--- config.mk ---
export PLATFORM = asap7
export DESIGN_NAME = touch_feedback
export DESIGN_NICKNAME = d
export VERILOG_FILES = /design/src/rtl/touch_feedback.sv
export SDC_FILE = /design/constraint.sdc
export NUM_CORES = 1
export LEC_CHECK = 0
export ABC_AREA = 1
export ABC_CLOCK_PERIOD_IN_PS = 305
export BUFFER_PORTS_ARGS = -buffer_cell BUFx2_ASAP7_75t_R
export CORE_ASPECT_RATIO = 0.75
export CORE_MARGIN = 2
export CORE_UTILIZATION = 51
export CORNER = TC
export DETAILED_ROUTE_END_ITERATION = 7
export GPL_ROUTABILITY_DRIVEN = 0
export HOLD_SLACK_MARGIN = 5.0
export PLACE_DENSITY = 0.8
export SETUP_SLACK_MARGIN = 10.0
export SKIP_LAST_GASP = 1
export SYNTH_ARGS = -nofsm -noshare
export SYNTH_HDL_FRONTEND = slang
export SYNTH_SLANG_ARGS = --single-unit
--- constraint.sdc ---
# times in ps, capacitances in fF
create_clock -name i_clk -period 305 [get_ports i_clk]
set_input_delay 15.25 -clock i_clk [delete_from_list [all_inputs] [get_ports i_clk]]
set_output_delay 15.25 -clock i_clk [all_outputs]
set_load 10 [all_outputs]
--- src/rtl/touch_feedback.sv ---
// touch_feedback
//   Haptic/buzzer burst driver. A rising edge on the combined touch level (while enabled)
//   plays a burst of PULSES on-pulses of ON_CYCLES each, separated by OFF_CYCLES gaps,
//   with no trailing gap after the last pulse.
//
// Build option:
//   TOUCH_FEEDBACK_RETRIGGER_EN  defined   -> a rise during a burst restarts it (no done for
//                                             the abandoned burst)
//                                undefined -> rises while busy are ignored
//
// Ports:
//   i_clk      system clock
//   i_rst      asynchronous, active-high reset
//   i_en       feedback enable; low ignores touches and aborts a running burst
//   i_touched  combined touch level, synchronous to i_clk
//   o_motor    registered motor/buzzer drive, high = on
//   o_busy     high while a burst is in progress
//   o_done     one-cycle pulse when a burst completes normally

module touch_feedback #(
    parameter int unsigned ON_CYCLES  = 5_000_000,
    parameter int unsigned OFF_CYCLES = 5_000_000,
    parameter int unsigned PULSES     = 2
) (
    input  logic i_clk,
    input  logic i_rst,
    input  logic i_en,
    input  logic i_touched,
    output logic o_motor,
    output logic o_busy,
    output logic o_done
);

    localparam logic [1:0] ST_IDLE = 2'd0;
    localparam logic [1:0] ST_ON   = 2'd1;
    localparam logic [1:0] ST_GAP  = 2'd2;

    localparam logic [31:0] ON_LAST    = 32'(ON_CYCLES - 1);
    localparam logic [31:0] OFF_LAST   = 32'(OFF_CYCLES - 1);
    localparam logic [7:0]  PULSE_LAST = 8'(PULSES - 1);

    logic [1:0]  r_state;
    logic [31:0] r_phase;
    logic [7:0]  r_pulse;
    logic        r_touched_d;
    logic        r_motor;
    logic        r_busy;
    logic        r_done;

    logic [1:0]  w_state_next;
    logic [31:0] w_phase_next;
    logic [7:0]  w_pulse_next;
    logic        w_done_next;
    logic        w_rise;

    // touched_d resets high so a level already asserted out of reset is not an edge.
    assign w_rise = i_touched & ~r_touched_d & i_en;

    always_comb begin
        w_state_next = r_state;
        w_phase_next = r_phase;
        w_pulse_next = r_pulse;
        w_done_next  = 1'b0;

        case (r_state)
            ST_IDLE: begin
                if (w_rise) begin
                    w_state_next = ST_ON;
                    w_phase_next = '0;
                    w_pulse_next = '0;
                end
            end

            ST_ON: begin
                if (!i_en) begin
                    w_state_next = ST_IDLE;
                    w_phase_next = '0;
                    w_pulse_next = '0;
                end else if (r_phase == ON_LAST) begin
                    w_phase_next = '0;
                    if (r_pulse == PULSE_LAST) begin
                        w_state_next = ST_IDLE;
                        w_pulse_next = '0;
                        w_done_next  = 1'b1;
                    end else begin
                        w_state_next = ST_GAP;
                        w_pulse_next = r_pulse + 8'd1;
                    end
                end else begin
                    w_phase_next = r_phase + 32'd1;
                end
            end

            ST_GAP: begin
                if (!i_en) begin
                    w_state_next = ST_IDLE;
                    w_phase_next = '0;
                    w_pulse_next = '0;
                end else if (r_phase == OFF_LAST) begin
                    w_state_next = ST_ON;
                    w_phase_next = '0;
                end else begin
                    w_phase_next = r_phase + 32'd1;
                end
            end

            default: begin
                w_state_next = ST_IDLE;
                w_phase_next = '0;
                w_pulse_next = '0;
            end
        endcase

`ifdef TOUCH_FEEDBACK_RETRIGGER_EN
        // A fresh touch mid-burst (including on the completion edge) restarts from the
        // first pulse; the abandoned burst never reports done.
        if (w_rise && (r_state != ST_IDLE)) begin
            w_state_next = ST_ON;
            w_phase_next = '0;
            w_pulse_next = '0;
            w_done_next  = 1'b0;
        end
`endif
    end

    always_ff @(posedge i_clk or posedge i_rst) begin
        if (i_rst) begin
            r_state     <= ST_IDLE;
            r_phase     <= '0;
            r_pulse     <= '0;
            r_touched_d <= 1'b1;
            r_motor     <= 1'b0;
            r_busy      <= 1'b0;
            r_done      <= 1'b0;
        end else begin
            r_state     <= w_state_next;
            r_phase     <= w_phase_next;
            r_pulse     <= w_pulse_next;
            r_touched_d <= i_touched;
            // Outputs are decoded from the next state so they change on the same edge.
            r_motor     <= (w_state_next == ST_ON);
            r_busy      <= (w_state_next != ST_IDLE);
            r_done      <= w_done_next;
        end
    end

    assign o_motor = r_motor;
    assign o_busy  = r_busy;
    assign o_done  = r_done;

endmodule

# Word level (Yosys, flattened, before mapping)
# Cells that the tools add are included.
[word_totals]
in_bits = 4
word_cells = 45
output_inout_bits = 3
reg_bits = 46
[op_classes]
mux = 21
bitwise_logic = 3
n_reduce_logical = 4
eq_ne = 8
add_sub_neg = 2
[ops]
columns = ["cell", "count"]
rows = [
  ["$mux 32", 3],
  ["$pmux 32 s2", 1],
  ["$mux 8", 5],
  ["$add 32x1->32 const B", 1],
  ["$eq 32x23->1 const B", 1],
  ["$pmux 8 s3", 1],
  ["$mux 2", 6],
  ["$add 8x1->8 const B", 1],
  ["$eq 8x1->1 const B", 1],
  ["$pmux 2 s3", 1],
  ["$eq 2x1->1 const B", 2],
  ["$mux 1", 4],
  ["$ne 2x2->1 const B", 2],
  ["$ne 3x3->1 const B", 1],
  ["$reduce_and 3->1", 1],
  ["$and 1x1->1", 2],
  ["$eq 2x2->1 const B", 1],
  ["$logic_not 2->1", 1],
  ["$reduce_bool 2->1", 1],
  ["$reduce_or 2->1", 1],
  ["$not 1->1", 1],
]

# Logic depth before layout (Yosys ltp)
# Gate-level depths: netlist of the first run.
[depth]
word_depth = 6
mapped_depth = 10

# Worst setup path before layout of the first run
# OpenSTA, ideal clock, no wires.
[synth_path]
kind = "register -> register"
start = "register o_motor (netlist name)"
end = "register r_phase[11]"
t_arrival_ps = 283.0
t_required_ps = 284.9
setup_slack_ps = 1.9
period_less_slack_ps = 303.1
setup_time_ps = 20.1
path_stages_with_launch = 7
path_cell_list = "DFFASRHQNx1 > INVx2 > AND3x1 > NOR2x2 > OAI21x1 > BUFx6f > AND3x2"
[synth_rtl]
columns = ["element", "line_no", "text"]
rows = [
  ["to (signal assigned)", "137", "r_phase <= w_phase_next;"],
  ["to (decl)", "43", "logic [31:0] r_phase;"],
]

# Final worst setup path of the first run
[layout_path]
start = "register r_phase[0]"
end = "register r_phase[17]"
[layout_between]
elab_chain_cells = 4
word_cells_on_any_way = 5
[layout_lines]
columns = ["element", "line_no", "text"]
rows = [
  ["$add 32x1->32 / $eq 32x23->1 (equally long branches)", "n/a", ""],
  ["$mux 32 *", "79, 99", ""],
  ["$mux 32 *", "95", "if (!i_en) begin"],
  ["$pmux 32 s2 *", "65", "case (r_state)"],
]
# Every way passes the cells marked *; elsewhere a longest branch is shown, timed or not.
# A chain may end at the register's enable or synchronous reset.

==> summary.md, run 1 <==
| Metric | Value |
|---|---|
| Status | `finished clean` |
| Relative slew slack | `0.695` |
| H-Tree Depth | `2` |
| Final Hold Viols | `0` |
| Worst Skew | `3.89 ps` |
| Core footprint | `90.1 sq um` |
| Vias in the first global route | `2963` |
| P per Cell Area | `5030 nW/um^2` |
| HPWL after detailed placement | `673 microns` |
| Seq. cell area | `~17 sq um` |
| I/O pins | `7` |
| DIE HEIGHT | `12.4 microns` |
| Die Width | `15.2 microns` |
| Crit Path Class | `register to register` |
| Global-route wire length before repair | `1.40 mm` |
| Die area | `188 sq um` |
| Final period utilization | `0.962` |
| Number of nets with antenna violations after routing | `0` |
| DR top layer | `M5` |
| Fmax achieved | `about 3400 MHz` |
| FF+latch count, synth | `45` |
| Clk slew on worst S/H paths | `around 24 ps` |
| Setup ws final | `approximately 11 ps` |
| Detailed Route WL | `887 microns` |
| WL M2 | `361 microns` |
| Gr ovfl total | `0` |
| Longest Clk Path Bufs | `2` |
| Placed Instance Area | `53.8 sq um` |
| Slew @ Worst Pin | `97.7 ps` |
| Clock Latency Late Sink | `57 ps` |
| Antenna cells | `0` |
| Adder-cell share of the synthesized area | `0` |
| Compound-gate portion of the synthesized area | `0.0967` |
| Max VDD drop | `3.64 mV` |
| Final Cell Area | `57.3 sq um` |
| GRT Total Usage | `0.0575` |
| DRC viols | `0` |
| Initial Utilization | `0.531` |
| Detailed Route Iter0 Violations | `83` |
| Synthesis-to-layout area growth | `19.9%` |
| Hold WC Path Type | `input port to async pin` |
| Clock buffers created by TritonCTS | `5` |
| Setup Slack @ Placement | `5.05 ps` |
| Mapped Area | `47.8 sq um` |
| Total Neg Setup Slack | `0 ps` |
| Yosys cell types | `28` |
| Wire per inst | `~1.7 microns` |
| Share of layout cells above drive strength 1 | `0.299` |
| TritonRoute pass-1 iters | `3` |
| Largest fanout on the critical path | `8` |
| Worst path arrival time | `between 300 and 400 ps` |
| Leak pwr | `46.5 nW` |
| Fillers | `440` |
| M3 Routed Length | `~420 microns` |
| Vias per inst | `roughly 6.3` |
| Area occupied by multi-input gates | `28.1 sq um` |
| Total power | `0.288 mW` |
| CTS Sinks | `45` |
| Simple-gate share of the synthesized area | `0.470` |
| WL M4 | `97 microns` |
| # setup viols final | `0` |
| NumNets Final | `between 400 and 500` |
| Max-Cap Viols | `0` |
| Final Max Slew Viols | `0` |
| Element type at the critical path start | `register` |
| Largest family of logic cells by synthesized area | `simple AND/OR/NAND/NOR gates` |
| TritonCTS clock tree | `built` |
| RSZ-0062 raised after global routing | `yes` |
| Critical Path RT | `between 300 and 400 ps` |
| IO Port Bufs | `6` |
| Largest net degree at the start of global routing | `26` |
| Xor/xnor share of the synthesized area | `0.0201` |
| Core Rows | `30` |
| Syn Inst Count | `approximately 360` |
| Setup crit end kind | `register` |
| CTS Root Cell | `BUFx4` |
| Vias | `3337` |
| Seq/Total Area, Yosys | `0.357` |
| YS warnings | `1` |
| Fin crit period | `294 ps` |
| Syn Area/Cell | `0.132 sq um` |
==> final cells by class <==
cell class / count / area share
clock buffers: 7 / 0.0132
inverters: 47 / 0.0369
multi-input cells: 264 / 0.491
flip-flops and latches: 45 / 0.298
well taps: 60 / 0.0305
tie cells: 45 / 0.0344
repair buffers: 63 / 0.0964
==> synthesized netlist by cell type (all sizes together) <==
| library cell | instances | area share |
|---|---|---|
| AND3 | 23 | 0.066 |
| INV | 47 | 0.044 |
| OAI21 | 24 | 0.059 |
| BUF | 4 | 0.012 |
| AOI21 | 7 | 0.017 |
| OA21 | 3 | 0.0064 |
| OR2 | 2 | 0.0037 |
| NOR3 | 7 | 0.026 |
| NAND2 | 75 | 0.14 |
| DFFASRHQN | 45 | 0.36 |
| AND4 | 8 | 0.017 |
| OR3 | 5 | 0.0091 |
| AND2 | 22 | 0.041 |
| XOR2 | 4 | 0.013 |
| AO21 | 8 | 0.015 |
| NOR2 | 64 | 0.13 |
| XNOR2 | 2 | 0.0067 |
| TIEHI | 1 | 0.00091 |
| NAND3 | 10 | 0.034 |
==> what timing repair did <==
| item | in CTS | in global routing |
|---|---|---|
| gates resized for setup | 0 | 4 |
| pin swaps | 0 | 15 |
| hold buffers | 5 | 0 |
| setup buffers | 2 | 23 |
| hold endpoints to repair | 21 | 0 |
| endpoints found under the setup margin | 21 | 33 |
==> kinds of logic (layout without fill, tap and decap cells) <==
group | Yosys count | in the layout
AOI/OAI and AO/OA | 42 | 42
xor gates and xnor gates | 6 | 6
buffers and inverters | 51 | 117
DFF | 45 | 45
other | 1 | 45
and+or+nand+nor | 216 | 216
==> critical path, cell delays in order, from the launching register on <==
cell and delay (ps):
DFFASRHQNx1 71, NOR2x2 25, NAND2x2 26, NOR2x2 21, NAND2x2 19, NOR2x2 17
OAI21x1 34, BUFx6f 32, AND3x2 29
==> metal layers <==
| layer | track usage | vias to the layer above |
|---|---|---|
| M3 | 0.104 | 202 |
| M1 | - | 1306 |
| M4 | 0.0155 | 12 |
| M2 | 0.151 | 1817 |
| M6 | 0 | 0 |
| M5 | 0.0102 | 0 |
| M7 | 0 | - |
==> registers in the layout, summed over array words and instances, names as in the netlist <==
register     flops
o_motor          1
o_busy           1
r_phase         32
r_touched_d      1
o_done           1
r_state          1
r_pulse          8
==> cells in the final DEF, fill, tap and decap left out, types with 8 or more instances in the layout <==
cell | Yosys | routed
NAND2x1 | 69 | 69
NOR2x1 | 55 | 54
BUFx3 | 0 | 49
DFFASRHQNx1 | 45 | 45
TIEHIx1 | 1 | 45
INVx1 | 44 | 43
OAI21x1 | 24 | 24
AND2x2 | 21 | 21
BUFx2 | 0 | 12
NOR2x2 | 9 | 10
NAND3x1 | 10 | 10
AND3x4 | 9 | 9
AO21x1 | 8 | 8
==> power breakdown <==
group / internal [mW] / leakage (nW) / switching, mW / total (mW)
clock: 0.0440 / 0.904 / 0.0526 / 0.0965
combinational: 0.0301 / 39.2 / 0.0467 / 0.0768
sequential: 0.108 / 6.43 / 0.00695 / 0.115
total: 0.182 / 46.5 / 0.106 / 0.288
==> metrics by stage <==
stage               std cells  utilization  hold slack, ps
floorplan                 405            -            4.87
detailed placement        494        0.597            24.6
global placement          494        0.597            24.6
finish                    531        0.636            8.58
global route              531        0.636            7.14
CTS                       508        0.611            7.22
==> worst paths after layout <==
check | startpoint | to | slack [ps] | depth (start not counted)
max | r_phase[0]$_DFFE_PP0P_ | r_phase[17]$_DFFE_PP0P_ | 11 | 8
min | i_rst | r_phase[10]$_DFFE_PP0P_ | 9 | 4
max reg2reg | r_phase[0]$_DFFE_PP0P_ | r_phase[17]$_DFFE_PP0P_ | 11 | 8
min reg2reg | r_phase[13]$_DFFE_PP0P_ | r_phase[13]$_DFFE_PP0P_ | 83 | 2
max in group asynchronous | i_rst | r_phase[29]$_DFFE_PP0P_ | 202 | 5
min in group i_clk | i_en | o_done$_DFF_PP0_ | 9 | 3
Power figures use the tool's default switching activity.
==> run 2, diff against run 1 <==
--- a/config.mk
+++ b/config.mk
@@ -6,7 +6,7 @@
 export NUM_CORES = 1
 export LEC_CHECK = 0
 export ABC_AREA = 1
-export ABC_CLOCK_PERIOD_IN_PS = 305
+export ABC_CLOCK_PERIOD_IN_PS = 250
 export BUFFER_PORTS_ARGS = -buffer_cell BUFx2_ASAP7_75t_R
 export CORE_ASPECT_RATIO = 0.75
 export CORE_MARGIN = 2
@@ -15,7 +15,7 @@
 export DETAILED_ROUTE_END_ITERATION = 7
 export GPL_ROUTABILITY_DRIVEN = 0
 export HOLD_SLACK_MARGIN = 5.0
-export PLACE_DENSITY = 0.8
+export PLACE_DENSITY = 0.83
 export SETUP_SLACK_MARGIN = 10.0
 export SKIP_LAST_GASP = 1
 export SYNTH_ARGS = -nofsm -noshare
==> constraint.sdc (replaced) <==
# times in ps, capacitances in fF
create_clock -name i_clk -period 250 [get_ports i_clk]
set_input_delay 12.5 -clock i_clk [delete_from_list [all_inputs] [get_ports i_clk]]
set_output_delay 12.5 -clock i_clk [all_outputs]
set_load 10 [all_outputs]
==> summary.md, run 2 (synthesis gave the netlist of run 1 again) <==
| Metric | Value |
|---|---|
| Status | `finished with violations` |
| Failing checks | `setup timing` |
| I/O pins | `7 (unchanged)` |
| Final Hold Viols | `0 (unchanged)` |
| Die Width | `15.2 microns (unchanged)` |
| DIE HEIGHT | `12.4 microns (unchanged)` |
| Element type at the critical path start | `register` |
| Slew @ Worst Pin | `134 ps (+35.8 ps)` |
| Critical Path RT | `291 ps (-55 ps)` |
| M3 Routed Length | `535 microns (+27%)` |
| Max VDD drop | `4.20 mV (+15%)` |
| IO Port Bufs | `6 (unchanged)` |
| CP max stage delay | `75 ps (+5 ps)` |
| RSZ-0062 raised after global routing | `yes` |
| Crit-path slowest cell | `DFFASRHQNx1` |
| Number of nets with antenna violations after routing | `0 (unchanged)` |
| Synthesis-to-layout area growth | `36.6%` |
| Worst path arrival time | `320 ps (-14 ps)` |
| Worst-path cell chain | `NAND2x1 -> OAI21x1 -> BUFx3 -> NAND3x1 -> OR2x2 -> AND3x4` |
| M4 Track Usage GR | `0.0151 (-0.000419)` |
| Max-Cap Viols | `0 (unchanged)` |
| Hold WC Path Type | `input port to register` |
| Seq. cell area | `17.1 sq um (unchanged)` |
| Initial Utilization | `0.531 (unchanged)` |
| H-Tree Depth | `2 (unchanged)` |
| Clock buffers created by TritonCTS | `5 (unchanged)` |
| Total power | `0.373 mW (+29%)` |
| Most common cell after layout, fill and taps aside | `BUFx3` |
| Most frequent cells in the layout | `BUFx3, NAND2x1, DFFASRHQNx1, TIEHIx1, NOR2x1` |
| CTS Sinks | `45 (unchanged)` |
| Final period utilization | `1.12 (+0.153)` |
| Vias per inst | `6.23 (-0.89%)` |
| Setup Slack @ Placement | `-24.7 ps (-29.8 ps)` |
| Biggest regs | `r_phase (32), r_pulse (8)` |
| CTS Root Cell | `BUFx4` |
| Clk slew on worst S/H paths | `25 ps (about the same)` |
| Largest fanout on the critical path | `8 (unchanged)` |
| Gr ovfl total | `0 (unchanged)` |
| Fillers | `420 (-4.5%)` |
| NumNets Final | `531 (+12%)` |
| Worst Skew | `3.11 ps (-0.781 ps)` |
| Biggest register | `r_phase` |
| Wire per inst | `1.74 microns (+4.0%)` |
| # setup viols final | `38 (+38)` |
| Area occupied by multi-input gates | `30.3 sq um (+7.7%)` |
| TritonCTS clock tree | `built` |
| Relative slew slack | `0.583 (-0.112)` |
| Fin cells | `587 (+11%)` |
| Clock Latency Late Sink | `57 ps (about the same)` |
| Largest net degree at the start of global routing | `29 (+12%)` |
| Die area | `188 sq um (unchanged)` |
| WL M4 | `86 microns (-11%)` |
| Detailed Route Iter0 Violations | `60 (-28%)` |
| Vias in the first global route | `3533 (+19%)` |
| Longest Clk Path Bufs | `2 (unchanged)` |
| Fin crit period | `279 ps (-14.8 ps)` |
| Hold WS | `8.60 ps (+0.0146 ps)` |
| Antenna cells | `0 (unchanged)` |
| Leak pwr | `62.4 nW (+34%)` |
| Global-route wire length before repair | `1.65 mm (+18%)` |
| Global routing usage on M3 | `0.144 (+0.0401)` |
| Share of layout cells above drive strength 1 | `0.444 (+0.145)` |
| M2 Resource Use GR | `0.156 (+0.00529)` |
| HPWL after detailed placement | `752 microns (+12%)` |
| Fmax achieved | `3590 MHz (+5.3%)` |
| Detailed Route WL | `1.02 mm (+15%)` |
| Core footprint | `90.1 sq um (unchanged)` |
| Core Rows | `30 (unchanged)` |
| Placed insts | `551 (+12%)` |
| DRC viols | `0 (unchanged)` |
| Vias | `3656 (+9.6%)` |
| Setup crit end kind | `register` |
| TritonRoute pass-1 iters | `2 (-1)` |
| P per Cell Area | `5710 nW/um^2 (+13%)` |
| WL M2 | `389 microns (+7.8%)` |
| Gr busiest metal | `M2` |
| Max reg flops | `32 (unchanged)` |
| Setup ws final | `-28.8 ps (-40.2 ps)` |
| Crit Path Class | `register to register` |
| GRT Total Usage | `0.0678 (+0.0103)` |
| Final Max Slew Viols | `0 (unchanged)` |
run 2: power breakdown:
group | switching [mW] | total (mW) | internal (mW) | leakage [nW]
Combinational | 0.0668 | 0.115 | 0.0476 | 55.1
Clock | 0.0649 | 0.119 | 0.0536 | 0.904
Sequential | 0.00782 | 0.140 | 0.132 | 6.43
Total | 0.140 | 0.373 | 0.233 | 62.4
run 2: worst paths after layout:
| check | slack [ps] | start | to | depth (start not counted) |
|---|---|---|---|---|
| max reg2reg | -29 | r_touched_d$_DFF_PP1_ | r_phase[12]$_DFFE_PP0P_ | 6 |
| min in group asynchronous | 9 | i_rst | r_phase[4]$_DFFE_PP0P_ | 4 |
| max in group asynchronous | 162 | i_rst | r_phase[23]$_DFFE_PP0P_ | 5 |
| max | -29 | r_touched_d$_DFF_PP1_ | r_phase[12]$_DFFE_PP0P_ | 6 |
| min reg2reg | 82 | r_pulse[3]$_DFFE_PP0P_ | r_pulse[3]$_DFFE_PP0P_ | 3 |
| min | 9 | i_touched | r_touched_d$_DFF_PP1_ | 4 |
run 2: what timing repair did:
item	4_1_cts	5_1_grt
gates resized for setup	35	18
setup endpoints to repair	43	44
setup buffers	22	5
pin swaps	60	26
hold buffers	5	0
endpoints found under the hold margin	28	0
cloned	1	0
run 2: per-layer routing:
layer,part of all wire,vias up
M1,-,1417
M2,0.38,2058
M3,0.52,172
M4,0.084,9
M5,0.0088,0
M6,0,0
M7,0,-
run 2: cell type report:
cell class | instances | share of cell area
multi-input combinational | 265 | 0.464
sequential | 45 | 0.261
timing repair buffer | 118 | 0.172
inverter | 47 | 0.0348
tie | 45 | 0.0301
tap | 60 | 0.0268
clock buffer | 7 | 0.0116
run 2: metrics by stage:
| stage | TNS, ps | area [sq um] | utilization |
|---|---|---|---|
| CTS | -669 | 64.2 | 0.712 |
| detailed placement | -666 | 59.3 | 0.658 |
| global route | -1218 | 65.3 | 0.725 |
| floorplan | -905 | 50.0 | - |
| global placement | -448 | 59.3 | 0.658 |
| finish | -858 | 65.3 | 0.725 |
run 2: worst max-delay path: cells and delay by family, from the launching register on:
kind                   cells  cell delay [ps]
AO/OA/AOI/OAI              1               37
buffers and inverters      1               39
AND/OR/NAND/NOR            4              107
flip-flops                 1               75
==> run 3, diff against run 2 <==
--- a/config.mk
+++ b/config.mk
@@ -10,12 +10,12 @@
 export BUFFER_PORTS_ARGS = -buffer_cell BUFx2_ASAP7_75t_R
 export CORE_ASPECT_RATIO = 0.75
 export CORE_MARGIN = 2
-export CORE_UTILIZATION = 51
+export CORE_UTILIZATION = 40
 export CORNER = TC
 export DETAILED_ROUTE_END_ITERATION = 7
 export GPL_ROUTABILITY_DRIVEN = 0
 export HOLD_SLACK_MARGIN = 5.0
-export PLACE_DENSITY = 0.83
+export PLACE_DENSITY = 0.7
 export SETUP_SLACK_MARGIN = 10.0
 export SKIP_LAST_GASP = 1
 export SYNTH_ARGS = -nofsm -noshare
==> summary.md, run 3 (synthesis gave the netlist of run 1 again) <==
| Metric | Value |
|---|---|
| HPWL after detailed placement | `753 microns (+0.16%)` |
| Worst path arrival time | `320 ps (about the same)` |
| TritonRoute pass-1 iters | `2 (unchanged)` |
| Setup crit end kind | `register` |
| Seq pwr share | `0.365 (-0.010)` |
| Number of nets with antenna violations after routing | `0 (unchanged)` |
| Switching share of power | `0.382 (+0.00786)` |
| Clock power frac | `0.343 (+0.025)` |
| Synthesis-to-layout area growth | `36.2%` |
| Final Max Slew Viols | `0 (unchanged)` |
| Core footprint | `115 sq um (+28%)` |
| Failing checks | `setup timing` |
| DRC viols | `0 (unchanged)` |
| Final Hold Viols | `0 (unchanged)` |
| Worst Reg-to-Reg Cells | `8 (+2)` |
| Vias per inst | `6.04 (-3.1%)` |
| Relative slew slack | `0.571 (-0.0120)` |
| WL M2 | `450 microns (+16%)` |
| GRT Total Usage | `0.0532 (-0.0146)` |
| Internal power | `0.236 mW (+1.1%)` |
| Worst path top cell family by delay | `simple AND/OR/NAND/NOR gates` |
| Core Rows | `34 (+13%)` |
| Status | `finished with violations` |
| Fin crit period | `277 ps (-2.26 ps)` |
| Max-Cap Viols | `0 (unchanged)` |
| Largest net degree at the start of global routing | `28 (-3.4%)` |
| Fmax achieved | `3620 MHz (+0.82%)` |
| Slew @ Worst Pin | `137 ps (+3.86 ps)` |
| Vias in the first global route | `3396 (-3.9%)` |
| Placed insts | `566 (+2.7%)` |
| IO Port Bufs | `6 (unchanged)` |
| CTS Root Cell | `BUFx4` |
| Crit-path slowest cell | `DFFASRHQNx1` |
| Biggest regs | `r_phase (32), r_pulse (8)` |
| Worst Skew | `4.43 ps (+1.32 ps)` |
| WL M4 | `66 microns (-23%)` |
| I/O pins | `7 (unchanged)` |
| Total Neg Setup Slack | `-799 ps (+58.4 ps)` |
| Critical Path RT | `293 ps (+2 ps)` |
| Logic pwr share | `0.292 (-0.015)` |
| Antenna cells | `0 (unchanged)` |
| Detailed Route WL | `995 microns (-2.5%)` |
| Worst R2R Start | `r_phase[29]$_DFFE_PP0P_` |
| Gr ovfl total | `0 (unchanged)` |
| Clock buffers created by TritonCTS | `5 (unchanged)` |
| Most frequent cells in the layout | `BUFx3, NAND2x1, DFFASRHQNx1, TIEHIx1, NOR2x1` |
| Max reg flops | `32 (unchanged)` |
| CP max stage delay | `66 ps (-10 ps)` |
| M2 Resource Use GR | `0.134 (-0.0218)` |
| Hold WC Path Type | `input port to async pin` |
| H-Tree Depth | `2 (unchanged)` |
| Leak pwr | `61.1 nW (-2.1%)` |
| M3 Routed Length | `470 microns (-12%)` |
| Vias | `3628 (-0.77%)` |
| M4 Track Usage GR | `0.0122 (-0.00286)` |
| Die area | `224 sq um (+19%)` |
| DIE HEIGHT | `13.5 microns (+8.7%)` |
| Element type at the critical path start | `register` |
| CTS Sinks | `45 (unchanged)` |
| Global routing usage on M3 | `0.102 (-0.0421)` |
| Crit Path Class | `register to register` |
| Worst R2R Setup Slack | `-27 ps (+2 ps)` |
| Die Width | `16.6 microns (+9.5%)` |
| Share of layout cells above drive strength 1 | `0.432 (-0.0125)` |
| NumNets Final | `536 (+0.94%)` |
| # setup viols final | `38 (unchanged)` |
| Clk slew on worst S/H paths | `26 ps (about the same)` |
| Initial Utilization | `0.416 (-0.115)` |
| Gr busiest metal | `M2` |
| CP bufs+invs | `1 (unchanged)` |
| Biggest register | `r_phase` |
| P per Cell Area | `5860 nW/um^2 (+2.7%)` |
| TritonCTS clock tree | `built` |
| Setup ws final | `-26.5 ps (+2.26 ps)` |
| Clock Latency Late Sink | `60 ps (+2 ps)` |
| Worst-path cell chain | `AND2x2 -> NAND2x1 -> NOR2x1 -> NAND2x2 -> NOR2x2 -> OAI21x1 -> BUFx3 -> AND3x2` |
| Most common cell after layout, fill and taps aside | `BUFx3` |
| Final period utilization | `1.11 (-0.00904)` |
| Worst r2r dst | `r_phase[19]$_DFFE_PP0P_` |
| Net switching power | `0.146 mW (+4.6%)` |
| RSZ-0062 raised after global routing | `yes` |
| Longest Clk Path Bufs | `2 (unchanged)` |
| Largest fanout on the critical path | `6 (-2)` |
| Detailed Route Iter0 Violations | `64 (+6.7%)` |
| Wire per inst | `1.66 microns (-4.7%)` |
| Fin cells | `601 (+2.4%)` |
| Global-route wire length before repair | `1.58 mm (-4.7%)` |
| Max VDD drop | `3.04 mV (-28%)` |
[run 3: changes by cell type in the layout (fill, tap and decap cells not counted), sizes merged]
cell and delta:
OAI21 +1, INV +2, BUF +3
[run 3: stage by stage]
step           utilization  setup WS [ps]  hold slack [ps]  power (mW)  cell area [sq um]
2_1_floorplan            -          -34.1             2.12       0.215               50.0
5_1_grt              0.566          -32.4             10.7       0.395               65.1
3_5_place_dp         0.522          -24.4             21.3       0.242               60.0
6_report             0.566          -26.5             7.60       0.382               65.1
3_3_place_gp         0.522          -22.0             21.4       0.241               60.0
4_1_cts              0.556          -24.7             10.5       0.379               64.0
[run 3: tightest hold or removal path: cells and delay by family]
family	cells	cell delay, ps
buffers and inverters	4	92
[run 3: repair_timing]
item                                    4_1_cts  5_1_grt
gates cloned                                  1        1
endpoints found under the setup margin       43       43
resized for setup                            30        8
hold buffers                                  6        0
endpoints found under the hold margin        27        0
setup buffers                                13        8
pin swaps                                    34       27
[run 3: power groups by stage]
stage,logic (mW),registers [mW],clock network [mW]
6_report,0.111,0.139,0.131
5_1_grt,0.116,0.140,0.139
4_1_cts,0.107,0.140,0.133
3_5_place_dp,0.0983,0.144,0
3_3_place_gp,0.0972,0.144,0
2_1_floorplan,0.0703,0.145,0
[run 3: final cells by class]
class	instances	area, sq um
multi-input combinational	266	29.9
clock buffer	6	0.714
timing repair buffer	122	11.1
sequential	45	17.1
inverter	47	2.26
tie	45	1.97
tap	68	1.98
fill	597	49.9
clock inverter	2	0.146
[run 3: metal layers]
| layer | up-vias | part of all wire |
|---|---|---|
| M7 | - | 0 |
| M6 | 0 | 0 |
| M5 | 0 | 0.0080 |
| M4 | 11 | 0.066 |
| M3 | 135 | 0.47 |
| M2 | 2051 | 0.45 |
| M1 | 1431 | - |
[run 3: worst max path at each step]
stage | cells past startpoint | startpoint | end
global placement | 8 | r_phase[16]$_DFFE_PP0P_ | r_phase[23]$_DFFE_PP0P_
floorplan | 8 | r_phase[0]$_DFFE_PP0P_ | r_phase[11]$_DFFE_PP0P_
detailed placement | 9 | r_phase[21]$_DFFE_PP0P_ | r_phase[23]$_DFFE_PP0P_
finish | 8 | r_phase[29]$_DFFE_PP0P_ | r_phase[19]$_DFFE_PP0P_
CTS | 7 | r_state[1]$_DFF_PP0_ | r_phase[12]$_DFFE_PP0P_
global route | 8 | r_phase[0]$_DFFE_PP0P_ | r_phase[19]$_DFFE_PP0P_
